<file path="src/rtl/bcd_counter_chain.sv">
// Cascaded multi-digit up/down counter with per-digit modulus RADIX, synchronous
// load with illegal-digit clamping, optional saturation and registered wrap pulses.
module bcd_counter_chain #(
    parameter int DIGITS   = 4,
    parameter int RADIX    = 10,
    parameter int SATURATE = 0
) (
    input  logic                clk,
    input  logic                reset,
    input  logic                en,
    input  logic                up,
    input  logic                load,
    input  logic [4*DIGITS-1:0] load_val,
    output logic [4*DIGITS-1:0] digits_out,
    output logic                carry_out,
    output logic                borrow_out,
    output logic                at_max,
    output logic                at_zero
);

    localparam int         W         = 4 * DIGITS;
    localparam logic [3:0] MAX_DIGIT = 4'(RADIX - 1);

    logic [W-1:0] digits_p1;
    logic         carry_p1;
    logic         borrow_p1;

    logic [W-1:0] digits_nxt;
    logic         carry_nxt;
    logic         borrow_nxt;
    logic         all_max;
    logic         all_zero;
    logic         terminal;
    logic         ripple;
    logic [3:0]   cur_digit;

    // Digits outside 0..RADIX-1 can only arrive through load; force them to 0.
    function automatic logic [3:0] clamp_digit(input logic [3:0] d);
        return (d > MAX_DIGIT) ? 4'd0 : d;
    endfunction

    function automatic logic [3:0] step_digit(input logic [3:0] d, input logic dir_up);
        if (dir_up)
            return (d == MAX_DIGIT) ? 4'd0 : d + 4'd1;
        else
            return (d == 4'd0) ? MAX_DIGIT : d - 4'd1;
    endfunction

    always_comb begin
        all_max  = 1'b1;
        all_zero = 1'b1;
        for (int i = 0; i < DIGITS; i++) begin
            all_max  = all_max  & (digits_p1[4*i +: 4] == MAX_DIGIT);
            all_zero = all_zero & (digits_p1[4*i +: 4] == 4'd0);
        end
    end

    // The ripple enable is resolved combinationally across all digits so a
    // cascade of any length completes in a single clock.
    always_comb begin
        digits_nxt = digits_p1;
        carry_nxt  = 1'b0;
        borrow_nxt = 1'b0;
        terminal   = up ? all_max : all_zero;
        ripple     = 1'b1;
        cur_digit  = 4'd0;
        if (load) begin
            for (int i = 0; i < DIGITS; i++)
                digits_nxt[4*i +: 4] = clamp_digit(load_val[4*i +: 4]);
        end else if (en && !(SATURATE != 0 && terminal)) begin
            for (int i = 0; i < DIGITS; i++) begin
                cur_digit = digits_p1[4*i +: 4];
                if (ripple)
                    digits_nxt[4*i +: 4] = step_digit(cur_digit, up);
                ripple = ripple & (up ? (cur_digit == MAX_DIGIT) : (cur_digit == 4'd0));
            end
            carry_nxt  = up & all_max;
            borrow_nxt = ~up & all_zero;
        end
    end

    // ---- register stage ----
    always_ff @(posedge clk) begin
        if (reset) begin
            digits_p1 <= '0;
            carry_p1  <= 1'b0;
            borrow_p1 <= 1'b0;
        end else begin
            digits_p1 <= digits_nxt;
            carry_p1  <= carry_nxt;
            borrow_p1 <= borrow_nxt;
        end
    end

    assign digits_out = digits_p1;
    assign carry_out  = carry_p1;
    assign borrow_out = borrow_p1;
    assign at_max     = all_max;
    assign at_zero    = all_zero;

endmodule

</file>
<file path="config.mk">
export PLATFORM = asap7
export DESIGN_NAME = bcd_counter_chain
export DESIGN_NICKNAME = d
export VERILOG_FILES = /design/src/rtl/bcd_counter_chain.sv
export SDC_FILE = /design/constraint.sdc
export NUM_CORES = 1
export LEC_CHECK = 0
export ABC_AREA = 1
export BUFFER_PORTS_ARGS = -buffer_cell BUFx2_ASAP7_75t_R
export CAP_MARGIN = 20
export CORE_MARGIN = 2
export CORE_UTILIZATION = 35
export CORNER = BC
export CTS_CLUSTER_SIZE = 40
export DETAILED_ROUTE_END_ITERATION = 8
export GPL_TIMING_DRIVEN = 1
export PLACE_DENSITY = 0.59
export SLEW_MARGIN = 20
export SYNTH_ARGS = -nofsm -noshare
export SYNTH_HDL_FRONTEND = slang
export SYNTH_SLANG_ARGS = --single-unit
</file>
<file path="constraint.sdc">
# times in ps, capacitances in fF
create_clock -name clk -period 220 [get_ports clk]
set_input_delay 33 -clock clk [delete_from_list [all_inputs] [get_ports clk]]
set_output_delay 33 -clock clk [all_outputs]
set_load 1 [all_outputs]
</file>
==> flow_metrics.env <==
export IMPL_synth_compound_area_share_pct=31.6
export IMPL_cts_buffer_depth=2
export IMPL_p_sw_mw=0.163
export IMPL_grt_pass1_vias=1955
export IMPL_synth_area_leaders="DFFHQNx1, NOR2x1, OAI21x1, AO21x1, NAND2x1"
export IMPL_r2r_slack_ps=17
export IMPL_netSwitchingFraction_pct=40.3
export IMPL_maxSlewHeadroom_pct=78.8
export IMPL_crit_required_ps=187
export IMPL_grt_overflow_total=0
export IMPL_synth_warning_count=1
export IMPL_numCtsBuffers=3
export IMPL_crit_path_end_kind="primary output"
export IMPL_antenna_cells=0
export IMPL_postCtsSetupBuffers=0
export IMPL_io_pins=41
export IMPL_rsz0062_at_grt="false"
export IMPL_dp_slack_ps=16.4
export IMPL_place_congestion=0.563
export IMPL_hpwl_um=488
export IMPL_fin_crit_sh_pct=96.7
export IMPL_seqPwrFrac_pct=37.8
export IMPL_synth_simple_area_share_pct=35.6
export IMPL_cts_resized_gates=0
export IMPL_worstHoldPathCells=2
export IMPL_nFillCells=419
export IMPL_yosysSeqAreaShare_pct=20.2
export IMPL_setup_slack_ps=7.26
export IMPL_ir_drop_uv=2650
export IMPL_cts_hold_buf=0
export IMPL_finalClockSkew_ps=2.67
export IMPL_netlist_instances=241
export IMPL_clk_pin_slew_worst_paths_ps=25
export IMPL_pwr_share_comb_pct=47.4
export IMPL_ys_ff_latch=18
export IMPL_die_area_um2=159
export IMPL_fp_dieH_um=12.6
export IMPL_syn_nets=262
export IMPL_grt_max_degree=12
export IMPL_nNetsFinal=308
export IMPL_holdCritStartpoint="reset"
export IMPL_io_buffer_count=40
export IMPL_synth_comb_area_leader="simple AND/OR/NAND/NOR gates"
export IMPL_cellPowerDensity_nw_per_um2=13000
export IMPL_insertion_delay_ps=35
export IMPL_area_growth_pct=19.5
export IMPL_cts_tree="built"
export IMPL_r2r_start="digits_out[4]"
export IMPL_htreeDepth=1
export IMPL_fin_util_pct=43.5
export IMPL_arrival_ps=180
export IMPL_netlist_area_um2=26.0
export IMPL_worstMarginPinSlew_ps=67.9
export IMPL_first_pass_iters=4
export IMPL_drtIter0Drc=33
export IMPL_fmax_mhz=4700
export IMPL_m3_length_um=265
export IMPL_setup_viol=0
export IMPL_p_int_mw=0.241
export IMPL_syn_avg_cell_area_um2=0.108
export IMPL_initial_core_util_pct=36.4
export IMPL_groute_usage_overall_pct=4.47
export IMPL_grt_pass1_wl_um=950
export IMPL_coreArea_um2=71.4
export IMPL_power_clock_fraction_pct=14.9
export IMPL_netlist_area_leader_share_pct=20.2
export IMPL_stdcell_area_um2=31.1
export IMPL_min_to="digits_out[11]"
export IMPL_finalMaxSlewViolations=0
export IMPL_drive_gt1_share_pct=34.0
export IMPL_ys_types=30
export IMPL_dpl_cell_area_um2=30.8
export IMPL_synth_area_leader_cell="DFFHQNx1"
export IMPL_hold_path_class="in -> reg"
export IMPL_rows=31
export IMPL_wl_um=574
export IMPL_finalPower_mw=0.403
export IMPL_synthAdderAreaFrac_pct=0
export IMPL_cts_root_buffer="BUFx2"
export IMPL_drc=0
export IMPL_crit_fanout=5
export IMPL_startpoint_type="register"
export IMPL_power_leakage_nw=18.5
export IMPL_cap_violations=0
export IMPL_wl_per_cell_um=1.65
export IMPL_vias=2031
export IMPL_reg2reg_to="digits_out[13]"
export IMPL_reg2regPathDepth=7
export IMPL_viasPerCell=5.85
export IMPL_m2Wirelength_um=240
export IMPL_wl_m4_um=47
export IMPL_crit_type="reg -> out"
export IMPL_finalSetupTns_ps=0
export IMPL_drtAntennaViolNets=0
export IMPL_report_final_hold_viol_count=0
export IMPL_cts_sinks=18
export IMPL_status="complete, no violations"
export IMPL_fin_crit_ps=213
export IMPL_die_x_um=12.6
export IMPL_synth_xor_area_share_pct=3.08
## cell families (layout without fill, tap and decap cells)
group / Yosys count / count (layout)
AND/OR/NAND/NOR: 95 / 95
flip-flops: 18 / 18
XOR/XNOR: 5 / 5
buffers and inverters: 46 / 90
AO/OA/AOI/OAI: 77 / 77
## critical path, cell delays in order (launching register included)
cell and delay (ps):
DFFHQNx2 51, INVx1 22, NOR2x1 14, AND2x2 18
AND4x1 24, BUFx2 16
## worst max-delay path by stage
stage / from / endpoint / slack (ps) / cells past startpoint
final: digits_out[14] / at_zero / 7 / 5
after global routing: digits_out[14] / at_zero / 0.3 / 5
after CTS: digits_out[14] / at_zero / 3 / 5
after detailed placement: digits_out[4] / digits_out[13] / 16 / 7
after global placement: digits_out[0] / digits_out[13] / 19 / 8
after floorplan: digits_out[0] / digits_out[13] / 24 / 7
## metal layers
metal / GRT usage [%] / share of wire, %
M7: 0 / 0
M6: 0 / 0
M5: 1.43 / 3.7
M4: 1.72 / 8.2
M3: 8.56 / 46
M2: 10.0 / 42
## stage by stage
step | hold slack [ps] | instances
after global routing | 16.4 | 347
after floorplan | 46.6 | 241
after global placement | 49.1 | 344
after CTS | 16.3 | 347
after detailed placement | 50.6 | 344
final | 16.5 | 347
## cell type report
class	count	area, µm²	share of cell area (%)
Tap cell	62	1.81	5.82
Timing Repair Buffer	48	3.62	11.6
Inverter	39	1.87	6.01
Multi-Input combinational cell	177	18.3	58.8
Sequential cell	18	5.31	17.1
Clock buffer	3	0.219	0.704
## cell usage after synthesis
library cell and number:
AND2x2 8, AND2x4 4, AND3x1 12, AND4x1 2, AND5x1 1, AO21x1 25, AO21x2 1, AO22x1 1
AO32x1 1, AOI21x1 14, BUFx2 5, BUFx4f 1, BUFx6f 1, DFFHQNx1 18, INVx1 32, INVx2 3
INVx3 4, NAND2x1 20, NAND2x2 4, NAND3x1 2, NOR2x1 35, NOR2x2 3, NOR3x1 1, OA211x2 1
OA21x2 9, OAI21x1 22, OAI22x1 3, OR3x1 2, OR4x1 1, XOR2x2 5
## sequential cells by signal, summed over array words and instances, names as in the netlist
signal      flops
borrow_out      1
carry_out       1
digits_out     16
## power by group through the flow
stage | combinational [mW] | sequential, mW | clock (mW)
after global routing | 0.201 | 0.153 | 0.0658
after detailed placement | 0.192 | 0.156 | 0
final | 0.191 | 0.152 | 0.0600
after floorplan | 0.155 | 0.155 | 0
after CTS | 0.193 | 0.151 | 0.0613
after global placement | 0.192 | 0.156 | 0
## cells in the final DEF, fill, tap and decap left out, types with 4 or more instances in the layout
master / n
DFFHQNx2: 4
OAI21x1: 22
DFFHQNx1: 14
BUFx2: 43
AND2x2: 8
NOR2x1: 35
AND2x4: 4
XOR2x2: 5
AOI21x1: 14
AND3x1: 12
INVx3: 4
AO21x1: 25
BUFx3: 8
NAND2x2: 4
OA21x2: 9
NAND2x1: 20
INVx1: 32
Power figures use the tool's default switching activity.
